==> src/rtl/pulse_stretch_arbiter_if.sv <==
// Bundle between the requesters/stretcher environment and pulse_stretch_arbiter.
// slave = arbiter side, master = requesters plus the stretcher's pulse_out.
interface pulse_stretch_arbiter_if #(
   parameter int unsigned NREQ  = 4,
   parameter int unsigned CFG_W = 16
);
   logic [NREQ-1:0]       req;
   logic [NREQ*CFG_W-1:0] req_cfg;
   logic [NREQ-1:0]       grant;
   logic [NREQ-1:0]       done;
   logic [NREQ-1:0]       err;
   logic                  busy;
   logic [CFG_W-1:0]      config_reg;
   logic                  pulse_reg;
   logic                  pulse_out;

   modport slave (
      input  req, req_cfg, pulse_out,
      output grant, done, err, busy, config_reg, pulse_reg
   );

   modport master (
      output req, req_cfg, pulse_out,
      input  grant, done, err, busy, config_reg, pulse_reg
   );
endinterface

==> src/rtl/pulse_stretch_arbiter.sv <==
// Round-robin sequencer sharing one pulse_stretcher among NREQ requesters.
// Optional macro PS_ARB_TIMEOUT_EN adds the wait-state timeout counter and FAIL/err path.
module pulse_stretch_arbiter #(
   parameter int unsigned NREQ    = 4,
   parameter int unsigned CFG_W   = 16,
   parameter int unsigned TIMEOUT = 1024
) (
   input  logic                   clk,
   input  logic                   rst,
   pulse_stretch_arbiter_if.slave bus
);
   localparam int unsigned PTR_W = (NREQ > 1) ? $clog2(NREQ) : 1;

   if (NREQ < 2 || NREQ > 8 || TIMEOUT < 1) begin : g_param_chk
      $error("pulse_stretch_arbiter: NREQ must be 2..8 and TIMEOUT >= 1");
   end

   typedef enum logic [2:0] {
      S_IDLE, S_LOAD, S_FIRE, S_WAIT_HI, S_WAIT_LO, S_FIN, S_FAIL
   } state_t;

   state_t           r_state, w_state_nxt;
   logic [NREQ-1:0]  r_pend, w_pend_nxt;
   logic [PTR_W-1:0] r_ptr, w_ptr_nxt;
   logic [PTR_W-1:0] r_win, w_win_nxt;
   logic [NREQ-1:0]  r_grant, w_grant_nxt;
   logic [NREQ-1:0]  r_done, w_done_nxt;
   logic             r_busy, w_busy_nxt;
   logic             r_pulse_reg, w_pulse_reg_nxt;
   logic [CFG_W-1:0] r_cfg, w_cfg_nxt;
   logic             w_found;
   logic [PTR_W-1:0] w_sel;
   logic [PTR_W-1:0] w_cand;
   logic             w_tmo;

`ifdef PS_ARB_TIMEOUT_EN
   localparam int unsigned CNT_W = $clog2(TIMEOUT + 1);
   logic [CNT_W-1:0] r_cnt, w_cnt_nxt;
   logic [NREQ-1:0]  r_err, w_err_nxt;

   assign w_tmo = (r_cnt == CNT_W'(TIMEOUT - 1));

   // Counter runs only while staying in a wait state; any entry restarts it at zero.
   always_comb begin
      w_cnt_nxt = '0;
      if ((r_state == S_WAIT_HI && w_state_nxt == S_WAIT_HI) ||
          (r_state == S_WAIT_LO && w_state_nxt == S_WAIT_LO)) begin
         w_cnt_nxt = r_cnt + CNT_W'(1);
      end
   end

   always_ff @(posedge clk or negedge rst) begin
      if (!rst) begin
         r_cnt <= '0;
         r_err <= '0;
      end else begin
         r_cnt <= w_cnt_nxt;
         r_err <= w_err_nxt;
      end
   end

   assign bus.err = r_err;
`else
   assign w_tmo   = 1'b0;
   assign bus.err = '0;
`endif

   // First pending channel at or after the round-robin pointer.
   always_comb begin
      w_found = 1'b0;
      w_sel   = '0;
      w_cand  = '0;
      for (int unsigned k = 0; k < NREQ; k++) begin
         w_cand = PTR_W'((32'(r_ptr) + k) % NREQ);
         if (!w_found && r_pend[w_cand]) begin
            w_found = 1'b1;
            w_sel   = w_cand;
         end
      end
   end

   always_comb begin
      w_state_nxt     = r_state;
      w_pend_nxt      = r_pend;
      w_ptr_nxt       = r_ptr;
      w_win_nxt       = r_win;
      w_grant_nxt     = r_grant;
      w_done_nxt      = '0;
      w_pulse_reg_nxt = 1'b0;
      w_cfg_nxt       = r_cfg;
`ifdef PS_ARB_TIMEOUT_EN
      w_err_nxt       = '0;
`endif
      unique case (r_state)
         S_IDLE: begin
            if (w_found) begin
               w_win_nxt   = w_sel;
               w_grant_nxt = NREQ'(1) << w_sel;
               w_cfg_nxt   = bus.req_cfg[w_sel*CFG_W +: CFG_W];
               w_state_nxt = S_LOAD;
            end
         end
         S_LOAD: begin
            w_pulse_reg_nxt = 1'b1;
            w_state_nxt     = S_FIRE;
         end
         S_FIRE:    w_state_nxt = S_WAIT_HI;
         S_WAIT_HI: begin
            if (bus.pulse_out)  w_state_nxt = S_WAIT_LO;
            else if (w_tmo)     w_state_nxt = S_FAIL;
         end
         S_WAIT_LO: begin
            if (!bus.pulse_out) w_state_nxt = S_FIN;
            else if (w_tmo)     w_state_nxt = S_FAIL;
         end
         S_FIN, S_FAIL: begin
            if (r_state == S_FIN) w_done_nxt = r_grant;
`ifdef PS_ARB_TIMEOUT_EN
            else                  w_err_nxt  = r_grant;
`endif
            w_grant_nxt       = '0;
            w_pend_nxt[r_win] = 1'b0;
            w_ptr_nxt         = (r_win == PTR_W'(NREQ - 1)) ? '0 : r_win + PTR_W'(1);
            w_state_nxt       = S_IDLE;
         end
         default: w_state_nxt = S_IDLE;
      endcase
      // A new strobe beats the end-of-service clear in the same cycle.
      w_pend_nxt = w_pend_nxt | bus.req;
      w_busy_nxt = (w_state_nxt != S_IDLE);
   end

   always_ff @(posedge clk or negedge rst) begin
      if (!rst) begin
         r_state     <= S_IDLE;
         r_pend      <= '0;
         r_ptr       <= '0;
         r_win       <= '0;
         r_grant     <= '0;
         r_done      <= '0;
         r_busy      <= 1'b0;
         r_pulse_reg <= 1'b0;
         r_cfg       <= '0;
      end else begin
         r_state     <= w_state_nxt;
         r_pend      <= w_pend_nxt;
         r_ptr       <= w_ptr_nxt;
         r_win       <= w_win_nxt;
         r_grant     <= w_grant_nxt;
         r_done      <= w_done_nxt;
         r_busy      <= w_busy_nxt;
         r_pulse_reg <= w_pulse_reg_nxt;
         r_cfg       <= w_cfg_nxt;
      end
   end

   assign bus.grant      = r_grant;
   assign bus.done       = r_done;
   assign bus.busy       = r_busy;
   assign bus.pulse_reg  = r_pulse_reg;
   assign bus.config_reg = r_cfg;
endmodule

==> src/flat_wrapper.sv <==
// flat-port wrapper written by rule: the top's interface ports become plain ports
module pulse_stretch_arbiter_flat 
#(
   parameter int unsigned NREQ    = 4,
   parameter int unsigned CFG_W   = 16,
   parameter int unsigned TIMEOUT = 1024
)
  (clk, rst, bus_req, bus_req_cfg, bus_pulse_out, bus_grant, bus_done, bus_err, bus_busy, bus_config_reg, bus_pulse_reg);
  pulse_stretch_arbiter_if #(.NREQ(NREQ), .CFG_W(CFG_W)) bus_i ();
  input  logic clk;
  input  logic rst;
  input wire logic [$bits(bus_i.req)-1:0] bus_req;
  input wire logic [$bits(bus_i.req_cfg)-1:0] bus_req_cfg;
  input wire logic [$bits(bus_i.pulse_out)-1:0] bus_pulse_out;
  output wire logic [$bits(bus_i.grant)-1:0] bus_grant;
  output wire logic [$bits(bus_i.done)-1:0] bus_done;
  output wire logic [$bits(bus_i.err)-1:0] bus_err;
  output wire logic [$bits(bus_i.busy)-1:0] bus_busy;
  output wire logic [$bits(bus_i.config_reg)-1:0] bus_config_reg;
  output wire logic [$bits(bus_i.pulse_reg)-1:0] bus_pulse_reg;
  assign bus_i.req = bus_req;
  assign bus_i.req_cfg = bus_req_cfg;
  assign bus_i.pulse_out = bus_pulse_out;
  assign bus_grant = bus_i.grant;
  assign bus_done = bus_i.done;
  assign bus_err = bus_i.err;
  assign bus_busy = bus_i.busy;
  assign bus_config_reg = bus_i.config_reg;
  assign bus_pulse_reg = bus_i.pulse_reg;
  pulse_stretch_arbiter #(.NREQ(NREQ), .CFG_W(CFG_W), .TIMEOUT(TIMEOUT)) u_core (.clk(clk), .rst(rst), .bus(bus_i));
endmodule
==> config.mk <==
export PLATFORM = asap7
export DESIGN_NAME = pulse_stretch_arbiter_flat
export DESIGN_NICKNAME = d
export VERILOG_FILES = /design/src/rtl/pulse_stretch_arbiter_if.sv /design/src/rtl/pulse_stretch_arbiter.sv /design/src/flat_wrapper.sv
export SDC_FILE = /design/constraint.sdc
export NUM_CORES = 1
export LEC_CHECK = 0
export BUFFER_PORTS_ARGS = -buffer_cell BUFx4_ASAP7_75t_R
export CAP_MARGIN = 20
export CORE_UTILIZATION = 53
export CORNER = TC
export CTS_CLUSTER_SIZE = 12
export DETAILED_ROUTE_END_ITERATION = 6
export GPL_ROUTABILITY_DRIVEN = 0
export GPL_TIMING_DRIVEN = 0
export PLACE_DENSITY_LB_ADDON = 0.3
export SLEW_MARGIN = 20
export SYNTH_ARGS = -nofsm -noshare
export SYNTH_HDL_FRONTEND = slang
export SYNTH_SLANG_ARGS = --single-unit
==> constraint.sdc <==
# times in ps, capacitances in fF
create_clock -name clk -period 460 [get_ports clk]
set_clock_uncertainty 15 [all_clocks]
set_input_delay 69 -clock clk [delete_from_list [all_inputs] [get_ports clk]]
set_output_delay 69 -clock clk [all_outputs]
set_load 1 [all_outputs]
; ---- After elaboration in Yosys (flattened, before gate mapping)
; Index checks and enable logic that the tools add are counted.
[word_totals]
reg_bits = 37
in_bits = 71
word_cells = 74
[classes]
add_sub_neg = 4
n_lt_le_gt_ge = 6
n_eq_ne = 8
n_shift = 2
mux = 29
n_bitwise = 3
reduce_logical = 13
[ops]
columns = operator, n
row1 = $shiftx 64x7->16, 1
row2 = $mux 4, 4
row3 = $lt 2x3->1 const B, 5
row4 = $pmux 3 s5, 1
row5 = $mux 1, 10
row6 = $mux 2, 5
row7 = $eq 3x3->1 const B, 3
row8 = $mux 3, 3
row9 = $bmux 1 s2, 4
row10 = $pmux 4 s2, 1
row11 = $eq 3x2->1 const B, 2
row12 = $add 2x1->2 const B, 2
row13 = $add 2x2->2 const B, 2
row14 = $and 4x4->4, 1
row15 = $logic_and 1x1->1, 4
row16 = $not 4->4, 1
row17 = $or 4x4->4, 1
row18 = $reduce_and 2->1, 2
row19 = $shl 1x2->4 const A, 1
row20 = $eq 3x1->1 const B, 1
row21 = $logic_not 1->1, 3
row22 = $logic_not 3->1, 1
row23 = $reduce_bool 3->1, 1
row24 = $demux 1 s2, 1
row25 = other kinds (5), 5

; ---- Longest topological paths before layout
; Gate-level depths: netlist of the first run.
[logic_depth]
word_depth = 15
depth_mapped = 9
ltp_nobuf = 6

; ---- Worst setup path before layout of the first run
; No wires, ideal clock.
[synth_path]
path_kind = reg-to-reg
startpoint = register u_core.r_ptr[1]
endpoint = register u_core.r_cfg[15], in the netlist u_core.bus.config_reg[15]
setup_ps = 18.8
arrival_ps = 256.6
required_time_ps = 426.2
setup_slack_ps = 169.6
path_stages_with_launch = 8
synth_period_minus_slack_ps = 290.4
cell_sequence = DFFASRHQNx1 BUFx6f AO21x1 AOI22x1 BUFx2 AND3x1 OA21x2 OA22x2
[synth_between]
elab_chain_cells = 13
word_cells_on_any_way = 27
[synth_lines]
columns = item, line_no
row1 = from (decl), pulse_stretch_arbiter.sv:24  ; logic [PTR_W-1:0] r_ptr, w_ptr_nxt;
row2 = from (signal assigned), pulse_stretch_arbiter.sv:147  ; r_ptr <= w_ptr_nxt;
row3 = branches (longest 13 deep; another with $add 2x1->2), n/a
row4 = to (signal assigned), pulse_stretch_arbiter.sv:153  ; r_cfg <= w_cfg_nxt;
row5 = to (decl), pulse_stretch_arbiter.sv:30  ; logic [CFG_W-1:0] r_cfg, w_cfg_nxt;
; Several ways; the timed one is not identified. The select of a mux whose other input is x is not followed.
; A chain may end at the register's enable or synchronous reset.

; ---- Worst setup path in the final report of the first run
[layout_path]
startpoint = register u_core.r_ptr[1]
endpoint = register u_core.r_cfg[6], in the netlist u_core.bus.config_reg[6]
; Same word-level chain as after synthesis.

==> results of run 1 <==
-- final timing paths --
check                                      endpoint  slack [ps]  cells past startpoint
max in group asynchronous  u_core.bus.config_reg[2]         387                      1
max reg2reg                u_core.bus.config_reg[6]         141                      7
min                        u_core.bus.config_reg[8]           3                      1
max                        u_core.bus.config_reg[6]         141                      7
min reg2reg                      u_core.bus.done[2]          37                      1
min in group clk                   u_core.r_pend[3]          23                      2
-- per-layer routing --
layer | GRT usage (%) | routed length [um] | vias up
M4 | 2.82 | 109 | 74
M3 | 21.5 | 412 | 252
M7 | 0 | 0 | -
M6 | 0 | 0 | 0
M1 | - | - | 1168
M5 | 4.91 | 73 | 0
M2 | 21.1 | 263 | 1635
-- layout by cell type, fill, tap and decap left out, drive strengths merged --
cell | Yosys | layout
AND4 | 1 | 1
XOR2 | 1 | 1
AND2 | 3 | 3
TIEHI | 1 | 37
AND3 | 26 | 26
OA211 | 11 | 11
AO22 | 1 | 1
OA22 | 9 | 9
AO21 | 14 | 14
NAND2 | 12 | 12
TIELO | 1 | 4
AO32 | 1 | 1
OR2 | 4 | 4
AOI21 | 1 | 1
AOI211 | 1 | 1
INV | 45 | 46
BUF | 23 | 126
AO221 | 10 | 10
OR3 | 9 | 9
OR4 | 1 | 1
OAI21 | 12 | 12
AOI22 | 8 | 8
DFFASRHQN | 37 | 37
XNOR2 | 1 | 1
NOR2 | 6 | 6
OA21 | 30 | 30
-- cells in the mapped netlist --
master	n	area share (%)
INVx1	44	5.4
DFFASRHQNx1	37	40
OA21x2	30	8.6
AND3x1	26	6.4
BUFx2	17	3.5
AO21x1	14	3.4
OAI21x1	12	3.9
NAND2x1	11	2.7
OA211x2	11	3.6
AO221x1	10	4.1
OA22x2	9	3.7
OR3x1	9	2.2
AOI22x1	8	3.3
NOR2x1	6	1.5
OR2x2	4	0.99
AND2x2	3	0.74
BUFx6f	3	1.2
BUFx3	2	0.49
AND4x1	1	0.29
AO22x2	1	0.41
AO32x1	1	0.33
AOI211x1	1	0.49
AOI21x1	1	0.33
BUFx12f	1	0.74
INVx2	1	0.16
NAND2x2	1	0.41
OR4x1	1	0.29
TIEHIx1	1	0.12
TIELOx1	1	0.12
XNOR2x2	1	0.45
XOR2x2	1	0.45
-- final cells by class --
cell class | instances | share of cell area (%)
tie cells | 41 | 3.63
well taps | 60 | 3.54
flip-flops and latches | 37 | 28.4
clock buffers | 7 | 1.24
repair buffers | 96 | 19.8
multi-input cells | 162 | 35.0
clock inverters | 1 | 0.147
plain buffers | 23 | 4.28
inverters | 45 | 4.01
-- where the power goes --
part | internal, mW | switching, mW | leakage (nW) | total, mW
Sequential | 0.147 | 0.0267 | 6.55 | 0.173
Clock | 0.0213 | 0.0320 | 0.725 | 0.0533
Combinational | 0.237 | 0.213 | 31.8 | 0.451
-- worst register-to-register path: stages (launching register included) --
cell	delay [ps]
DFFASRHQNx1	79
BUFx6f	31
INVx2	16
AND3x1	48
BUFx2	44
OA21x2	30
OA21x2	21
OA22x2	22
-- kinds of logic after synthesis --
logic type / after synthesis / synth area share [%]
AOI/OAI and AO/OA: 98 / 32.3
buffers and inverters: 68 / 11.5
and+or+nand+nor: 62 / 15.5
DFF: 37 / 39.5
xor gates and xnor gates: 2 / 0.903
other: 2 / 0.246
-- stage by stage --
stage / hold slack [ps] / power, mW / area [um^2]
floorplan: 32.8 / 0.519 / 37.2
global placement: 41.6 / 0.620 / 48.8
detailed placement: 41.9 / 0.626 / 48.8
CTS: 8.30 / 0.677 / 49.4
global route: 5.42 / 0.701 / 49.4
finish: 3.19 / 0.678 / 49.4
==> results_dict.tcl, run 1 <==
set metrics [dict create \
    status "completed" \
    fillerInstances 370 \
    coreArea_um2 66.0 \
    n_antenna_cell 0 \
    critPathLaunchType "flop" \
    initial_core_util_pct 53.8 \
    path_cells "BUFx6f -> INVx2 -> AND3x1 -> BUFx2 -> OA21x2 -> OA21x2 -> OA22x2" \
    power.static_leakage_nw 39.1 \
    wl_um 859 \
    fin_nets 482 \
    setup_slack_ps 141 \
    regArea_um2 14.0 \
    rows 30 \
    finalHoldViolations 0 \
    worstMarginPinSlew_ps 98.7 \
    fin_tns_setup_ps 0 \
    grt_first_pass_wirelength_mm 1.32 \
    hp-class "primary input to asynchronous set/reset pin" \
    htreeDepth 2 \
    drc 0 \
    hpwl_um 677 \
    die_x_um 10.2 \
    placed_cells 464 \
    port_buffers 96 \
    avgRoutedWirePerCell_um 1.82 \
    arrival_ps 344 \
    yosys_register_bits 37 \
    cts_resized 0 \
    maxCapViolCount 0 \
    regToRegStartpoint "u_core.r_ptr[1]" \
    cts_setup_buffers 0 \
    slew_headroom_pct 69.2 \
    synth.distinct_cells 31 \
    netlist_area_um2 35.5 \
    endpoint_kind "flop" \
    overflow 0 \
    drt_pre_antenna_iters 3 \
    grt_pass1_vias 3054 \
    cp_top_family "buffers and inverters" \
    viasPerCell 6.63 \
    dieArea_um2 104 \
    vdd_drop_max_mv 3.43 \
    worstPathBufferInverterCount 3 \
    finalNonFillerCells 472 \
    worstPathRequired_ps 485 \
    grt_start_max_net_pins 38 \
    final_core_util_pct 74.9 \
    criticalPathCategory "flop to flop" \
    cp_common_cell "OA21x2" \
    avgSynthCellArea_um2 0.132 \
    power.density_nw_per_um2 13700 \
    cts_hold_buffers 0 \
    syn_inst 269 \
    vias 3129 \
    floorplan.io_pins 101 \
    cts-root-buf "BUFx2" \
    clock_sinks 37 \
    areaGrowthSynthToFinish_pct 39.3 \
    largest_register_ff_count 16 \
    rsz0062_at_grt "no" \
    setup_viol 0 \
    period_needed_ps 319 \
    final_antenna_net_count 0 \
    clkTransAtPathRegs_ps 36 \
    drt_iter0_drc 82 \
    slowest_delay_ps 79 \
    seq_area_frac_synth_pct 39.5 \
    min_period_over_period_pct 69.3 \
    grt_usage_pct 10.3 \
    ys_warn_count 1 \
    die_h_um 10.2 \
    clock_latency_ps 54 \
    cts_tree "built" \
    cp_max_fo 10 \
    drive_above_1_share_pct 45.9 \
    cts_buffers 5 \
    pre_cts_slack_ps 150 \
    crit_slowest_cell "DFFASRHQNx1" \
    clock.fmax_mhz 3140 \
    drv_slew 0 \
    startpoint "u_core.r_ptr[1]" \
    multi_input_area_um2 17.3 \
    cts_buffer_depth 2 \
]
No activity file was read; power rests on OpenSTA's default activity.
==> inputs of run 2 (changes only) <==
--- a/config.mk
+++ b/config.mk
@@ -5,6 +5,7 @@
 export SDC_FILE = /design/constraint.sdc
 export NUM_CORES = 1
 export LEC_CHECK = 0
+export ABC_AREA = 1
 export BUFFER_PORTS_ARGS = -buffer_cell BUFx4_ASAP7_75t_R
 export CAP_MARGIN = 20
 export CORE_UTILIZATION = 53
==> constraint.sdc (replaced) <==
# times in ps, capacitances in fF
create_clock -name clk -period 315 [get_ports clk]
set_clock_uncertainty 15 [all_clocks]
set_input_delay 47.25 -clock clk [delete_from_list [all_inputs] [get_ports clk]]
set_output_delay 47.25 -clock clk [all_outputs]
set_load 1 [all_outputs]
==> run 2 against run 1 <==
  * The flow now finishes with violations (negative setup slack)
  * Synthesized cell count is 25% higher
  * Final area is 24% higher
  * Die area increased by 14%
  * Power up 89%
  * Non-clock buffer count up 39
  * First-iteration DRC count grew 12%
  * Fmax down 13%
  * Sequential power grew 45%
  * Clock power rose by 61%
  * Area after synthesis is 18% higher
  * Core utilization up 5.5 points
  * Highest routed layer unchanged
==> results_dict.tcl, run 2 <==
set metrics [dict create \
    synth_comb_area_leader "compound AO/OA/AOI/OAI gates" \
    finalNonFillerCells 587 \
    setup_slack_ps -52.4 \
    hpwl_um 756 \
    synth.top_cells.by_count "AOI21x1 (54), INVx1 (53), NAND2x1 (44), DFFASRHQNx1 (37), OAI21x1 (35)" \
    netlist_area_um2 41.9 \
    avgRoutedWirePerCell_um 1.67 \
    final_cell_mix "BUFx4 (96), AOI21x1 (54), INVx1 (49)" \
    htreeDepth 2 \
    port_buffers 96 \
    route.m3.wl_um 495 \
    path_cells "BUFx6f -> XOR2x2 -> NAND2x2 -> NAND2x2 -> NOR2x1 -> NAND2x1 -> INVx1 -> NOR2x2 -> BUFx3 -> BUFx3 -> AO32x1" \
    grt_start_max_net_pins 38 \
    wl_um 981 \
    dieArea_um2 119 \
    comb_power_share_pct 73.7 \
    grt_first_pass_wirelength_mm 1.64 \
    drive_above_1_share_pct 41.5 \
    sw_frac_of_total_pct 46.4 \
    drv_slew 0 \
    areaGrowthSynthToFinish_pct 46.7 \
    synth_compound_area_share_pct 29.6 \
    syn_inst 337 \
    rsz0062_at_grt "yes" \
    p_switching_mw 0.595 \
    yosysTopAreaCell "DFFASRHQNx1" \
    cts-root-buf "BUFx2" \
    die_x_um 10.9 \
    drt_iter0_drc 92 \
    power_mw 1.28 \
    fin_nets 593 \
    final_common_cell "BUFx4" \
    synthAdderAreaFrac_pct 0 \
    hp-class "primary input to flop" \
    critPathLaunchType "flop" \
    floorplan.io_pins 101 \
    vdd_drop_max_mv 6.25 \
    slowest_delay_ps 82 \
    vias 3479 \
    clock_latency_ps 55 \
    min_period_over_period_pct 117 \
    power.static_leakage_nw 49.2 \
    synthSimpleGateAreaFrac_pct 25.7 \
    initial_core_util_pct 54.8 \
    yosys-top-cells-area "DFFASRHQNx1 (33%), AOI21x1 (15%), OAI21x1 (9.7%), NAND2x1 (9.2%), NOR2x1 (6.5%)" \
    cp_max_fo 5 \
    crit_slowest_cell "DFFASRHQNx1" \
    synth_ff_type "DFFASRHQNx1" \
    endpoint_kind "flop" \
    seq_area_frac_synth_pct 33.4 \
    fin_tns_setup_ps -971 \
    setup_viol 21 \
    finalHoldViolations 0 \
    placed_cells 536 \
    clkTransAtPathRegs_ps 40 \
    synth_xor_area_share_pct 0.765 \
    period_needed_ps 367 \
    grt_usage_pct 10.4 \
    clock_sinks 37 \
    synth.distinct_cells 30 \
    die_h_um 10.9 \
    power_frac_clock_pct 6.7 \
    m2_length_um 325 \
    n_antenna_cell 0 \
    avgSynthCellArea_um2 0.124 \
    power.density_nw_per_um2 20900 \
    synthArstFlopShare_pct 100 \
    hold-worst-slack_ps 12.1 \
    ys_warn_count 1 \
    p_int_mw 0.689 \
    final_antenna_net_count 0 \
    arrival_ps 391 \
    synth_most_common_cell "AOI21x1" \
    worstPathRequired_ps 338 \
    drt_pre_antenna_iters 5 \
    grt_pass1_vias 3569 \
    clock.fmax_mhz 2720 \
    largest_register_ff_count 16 \
    slew_headroom_pct 73.0 \
    maxCapViolCount 0 \
    violations "negative setup slack" \
    synth_top_area_share_pct 33.4 \
    rows 32 \
    overflow 0 \
    cts_buffers 5 \
    status "finished with violations" \
    cts_tree "built" \
    criticalPathCategory "flop to flop" \
    cts_buffer_depth 2 \
    fillerInstances 366 \
    yosys_register_bits 37 \
    wl_m4_um 117 \
    coreArea_um2 76.5 \
    pwr-share-seq_pct 19.6 \
    worstMarginPinSlew_ps 86.3 \
    viasPerCell 5.93 \
    drc 0 \
]
[run 2: changes by cell type after synthesis, moves of 10 or more]
cell     delta
AOI21x1    +53
AND3x1     -25
NOR2x1     +25
NAND2x1    +33
OA21x2     -26
OAI21x1    +23
OA211x2    -10
AND2x2     +17
[run 2: final timing paths]
kind	from	endpoint	slack, ps	cells past startpoint
max	u_core.r_ptr[0]	u_core.bus.grant[1]	-52	11
min	bus_req_cfg[50]	u_core.bus.config_reg[2]	12	5
max reg2reg	u_core.r_ptr[0]	u_core.bus.grant[1]	-52	11
min reg2reg	u_core.bus.grant[1]	u_core.bus.done[1]	45	2
max in group asynchronous	rst	u_core.bus.config_reg[10]	239	3
min in group asynchronous	rst	u_core.bus.done[0]	16	3
[run 2: timing repair]
action	CTS	global route
endpoints found under the hold margin	47	7
setup endpoints to repair	23	24
setup buffers	18	9
pin swaps	13	13
gates resized for setup	30	10
cloned	3	1
hold buffers	11	1
[run 2: routing by layer]
metal	global-route usage (%)	part of all wire [%]	up-vias
M6	0	0	0
M3	21.5	50	215
M4	5.25	12	51
M7	0	0	-
M5	3.23	4.3	0
M1	-	-	1403
M2	20.7	33	1810
[run 2: worst max-delay path, delay by kind of cell (launching register included)]
family	cells	cell delay [ps]
AOI/OAI and AO/OA	1	23
xor gates and xnor gates	1	42
buffers and inverters	4	97
DFF	1	82
and+or+nand+nor	5	89
[run 2: power groups by stage]
stage               Sequential (mW)  Clock, mW  Combinational (mW)
floorplan                     0.249          0               0.629
global placement              0.254          0               0.779
detailed placement            0.255          0               0.789
CTS                           0.251     0.0867               0.910
global route                  0.254     0.0905               0.987
finish                        0.251     0.0858               0.946
[run 2: layout make-up]
cell class,instances,area [um^2],share of cell area (%)
tap,64,1.87,3.03
inverter,55,2.52,4.10
timing repair buffer,139,13.9,22.6
tie,41,1.79,2.92
multi-input combinational,224,24.5,39.8
sequential,37,14.0,22.8
buffer,19,2.19,3.56
clock inverter,2,0.204,0.332
clock buffer,6,0.569,0.924
[run 2: kinds of logic after synthesis]
family / count (synthesis)
AO/OA/AOI/OAI: 108
XOR/XNOR: 2
buffers and inverters: 74
flip-flops: 37
other: 2
AND/OR/NAND/NOR: 114
[run 2: per-stage QoR]
step / worst slack (ps) / instance area (um^2) / util (%)
after floorplan: -48.7 / 43.8 / -
after global placement: -75.0 / 55.4 / 72.4
after detailed placement: -80.8 / 55.4 / 72.4
after CTS: -49.0 / 60.1 / 78.6
after global routing: -61.4 / 61.5 / 80.4
final: -52.4 / 61.5 / 80.4
==> inputs of run 3 (changes only) <==
--- a/config.mk
+++ b/config.mk
@@ -8,13 +8,15 @@
 export ABC_AREA = 1
 export BUFFER_PORTS_ARGS = -buffer_cell BUFx4_ASAP7_75t_R
 export CAP_MARGIN = 20
-export CORE_UTILIZATION = 53
+export CORE_UTILIZATION = 30
 export CORNER = TC
+export CTS_BUF_LIST = BUFx16f_ASAP7_75t_R
 export CTS_CLUSTER_SIZE = 12
 export DETAILED_ROUTE_END_ITERATION = 6
 export GPL_ROUTABILITY_DRIVEN = 0
 export GPL_TIMING_DRIVEN = 0
 export PLACE_DENSITY_LB_ADDON = 0.3
+export REMOVE_ABC_BUFFERS = 1
 export SLEW_MARGIN = 20
 export SYNTH_ARGS = -nofsm -noshare
 export SYNTH_HDL_FRONTEND = slang
==> run 3 against run 2 <==
  * The run still ends with negative setup slack unresolved
  * Fmax up 0.99%
  * Die area up 61%
  * Sequential share of layout area up 0.070 points
  * Sequential power up 2%
  * Critical path depth up 1
  * Global-route usage down 3.8 points
  * Core utilization down 36 points
  * Flip-flop and latch count unchanged
  * Final area down 0.31%
  * Clock power up 110%
  * Worst setup slack better by 3.6 ps
  * Combinational power down 3.9%
  * Largest power group unchanged
==> results_dict.tcl, run 3 (synthesized netlist as in run 2, its figures left out) <==
set metrics [dict create \
    cts_buffer_depth 2 \
    cts_tree "built" \
    final_cell_mix "BUFx4 (96), AOI21x1 (54), INVx1 (52)" \
    p_switching_mw 0.588 \
    drc 0 \
    cts-root-buf "BUFx16f" \
    min_period_over_period_pct 115 \
    criticalPathCategory "flop to flop" \
    maxCapViolCount 0 \
    power_frac_clock_pct 13.2 \
    arrival_ps 370 \
    cts_hold_buffers 0 \
    clkTransAtPathRegs_ps 11 \
    htreeDepth 2 \
    avgRoutedWirePerCell_um 1.69 \
    cts_buffers 5 \
    r2r_slack_ps -49 \
    power.density_nw_per_um2 21900 \
    fin_nets 568 \
    hpwl_um 756 \
    grt_usage_pct 6.58 \
    vias 3338 \
    overflow 0 \
    floorplan.io_pins 101 \
    port_buffers 96 \
    violations "negative setup slack" \
    sw_frac_of_total_pct 43.8 \
    clock_sinks 37 \
    period_needed_ps 364 \
    finalHoldViolations 0 \
    regToRegStartpoint "u_core.r_ptr[0]" \
    pre_cts_slack_ps -268 \
    rsz0062_at_grt "yes" \
    endpoint_kind "flop" \
    fillerInstances 707 \
    setup_viol 22 \
    rows 43 \
    setup_slack_ps -48.8 \
    largest_register_ff_count 16 \
    grt_start_max_net_pins 38 \
    comb_power_share_pct 67.8 \
    drt_iter0_drc 13 \
    wl_um 985 \
    clock_latency_ps 41 \
    worstMarginPinSlew_ps 101 \
    p_int_mw 0.754 \
    pwr-share-seq_pct 19.0 \
    viasPerCell 5.72 \
    path_cells "BUFx6f -> NAND2x1 -> AOI22x1 -> BUFx6f -> NOR2x1 -> AOI21x1 -> NAND2x1 -> NOR2x2 -> BUFx6f -> AOI21x1 -> NOR2x1 -> AOI21x1" \
    areaGrowthSynthToFinish_pct 46.2 \
    initial_core_util_pct 30.7 \
    grt_first_pass_wirelength_mm 1.63 \
    critPathLaunchType "flop" \
    coreArea_um2 137 \
    status "finished with violations" \
    grt_pass1_vias 3453 \
    drv_slew 0 \
    drt_pre_antenna_iters 4 \
    drive_above_1_share_pct 36.5 \
    worstPathRequired_ps 321 \
    vdd_drop_max_mv 5.87 \
    hp-class "primary input to asynchronous set/reset pin" \
    dieArea_um2 191 \
    reg2reg_to "u_core.bus.config_reg[5]" \
    r2r_cells 12 \
    die_x_um 13.8 \
    final_common_cell "BUFx4" \
    slowest_delay_ps 71 \
    n_antenna_cell 0 \
    die_h_um 13.8 \
    crit_slowest_cell "DFFASRHQNx1" \
    slew_headroom_pct 68.4 \
    power.static_leakage_nw 49.4 \
    power_mw 1.34 \
    cp_max_fo 8 \
    final_antenna_net_count 0 \
    clock.fmax_mhz 2750 \
]
## run 3: cell count changes in the layout (fill, tap and decap cells not counted), sizes merged
| cell | delta |
|---|---|
| NAND2 | +1 |
| BUF | -28 |
| INV | +2 |
## run 3: power groups by stage
stage / clock network, mW / logic (mW) / registers (mW)
after floorplan: 0 / 0.580 / 0.258
after global placement: 0 / 0.746 / 0.264
after detailed placement: 0 / 0.776 / 0.265
after CTS: 0.180 / 0.913 / 0.256
after global routing: 0.184 / 0.959 / 0.259
final: 0.178 / 0.909 / 0.255
## run 3: how the worst max path moves through the flow
stage | slack, ps | depth (start not counted) | startpoint | endpoint
2_1_floorplan | -233 | 10 | u_core.r_ptr[0] | u_core.bus.config_reg[11]
3_5_place_dp | -268 | 9 | u_core.r_ptr[0] | u_core.bus.grant[1]
6_report | -49 | 12 | u_core.r_ptr[0] | u_core.bus.config_reg[5]
3_3_place_gp | -307 | 10 | u_core.r_ptr[0] | u_core.bus.config_reg[15]
5_1_grt | -61 | 11 | u_core.r_ptr[0] | u_core.bus.config_reg[1]
4_1_cts | -49 | 12 | u_core.r_ptr[0] | u_core.bus.config_reg[15]
## run 3: timing repair
| action | CTS | global route |
|---|---|---|
| cloned | 4 | 0 |
| gates resized for setup | 26 | 2 |
| setup buffers | 25 | 1 |
| setup endpoints to repair | 24 | 23 |
| pin swaps | 19 | 12 |
## run 3: through the flow
step	cell area, um^2	util (%)	TNS, ps	hold WS, ps	cells
floorplan	41.8	-	-4643	11.1	357
global placement	54.1	39.6	-6190	46.4	539
detailed placement	55.5	40.6	-5438	47.7	549
CTS	61.3	44.8	-911	8.91	585
global route	61.3	44.9	-1108	9.48	584
finish	61.3	44.9	-852	4.05	584
## run 3: layer usage
layer / global-route usage [%] / wire [um] / share of wire, % / vias up
M1: - / - / - / 1354
M2: 13.5 / 377 / 38 / 1761
M3: 13.7 / 485 / 49 / 172
M4: 2.70 / 79 / 8.0 / 51
M5: 2.17 / 43 / 4.4 / 0
M6: 0 / 0 / 0 / 0
M7: 0 / 0 / 0 / -
## run 3: worst max-delay path, delay by kind of cell (launching register included)
| kind | cells | cell delay, ps |
|---|---|---|
| AND/OR/NAND/NOR | 5 | 99 |
| AO/OA/AOI/OAI | 4 | 71 |
| buffers and inverters | 3 | 83 |
| flip-flops | 1 | 71 |
## run 3: cell type report
class,count,area (um^2),area share (%)
Multi-Input combinational cell,225,24.2,39.5
Timing Repair Buffer,131,14.3,23.3
Sequential cell,37,14.0,22.9
Inverter,55,2.51,4.09
Tap cell,86,2.51,4.09
Tie cell,41,1.79,2.92
Clock buffer,5,1.60,2.62
Clock inverter,3,0.262,0.428
Timing Repair inverter,1,0.102,0.166
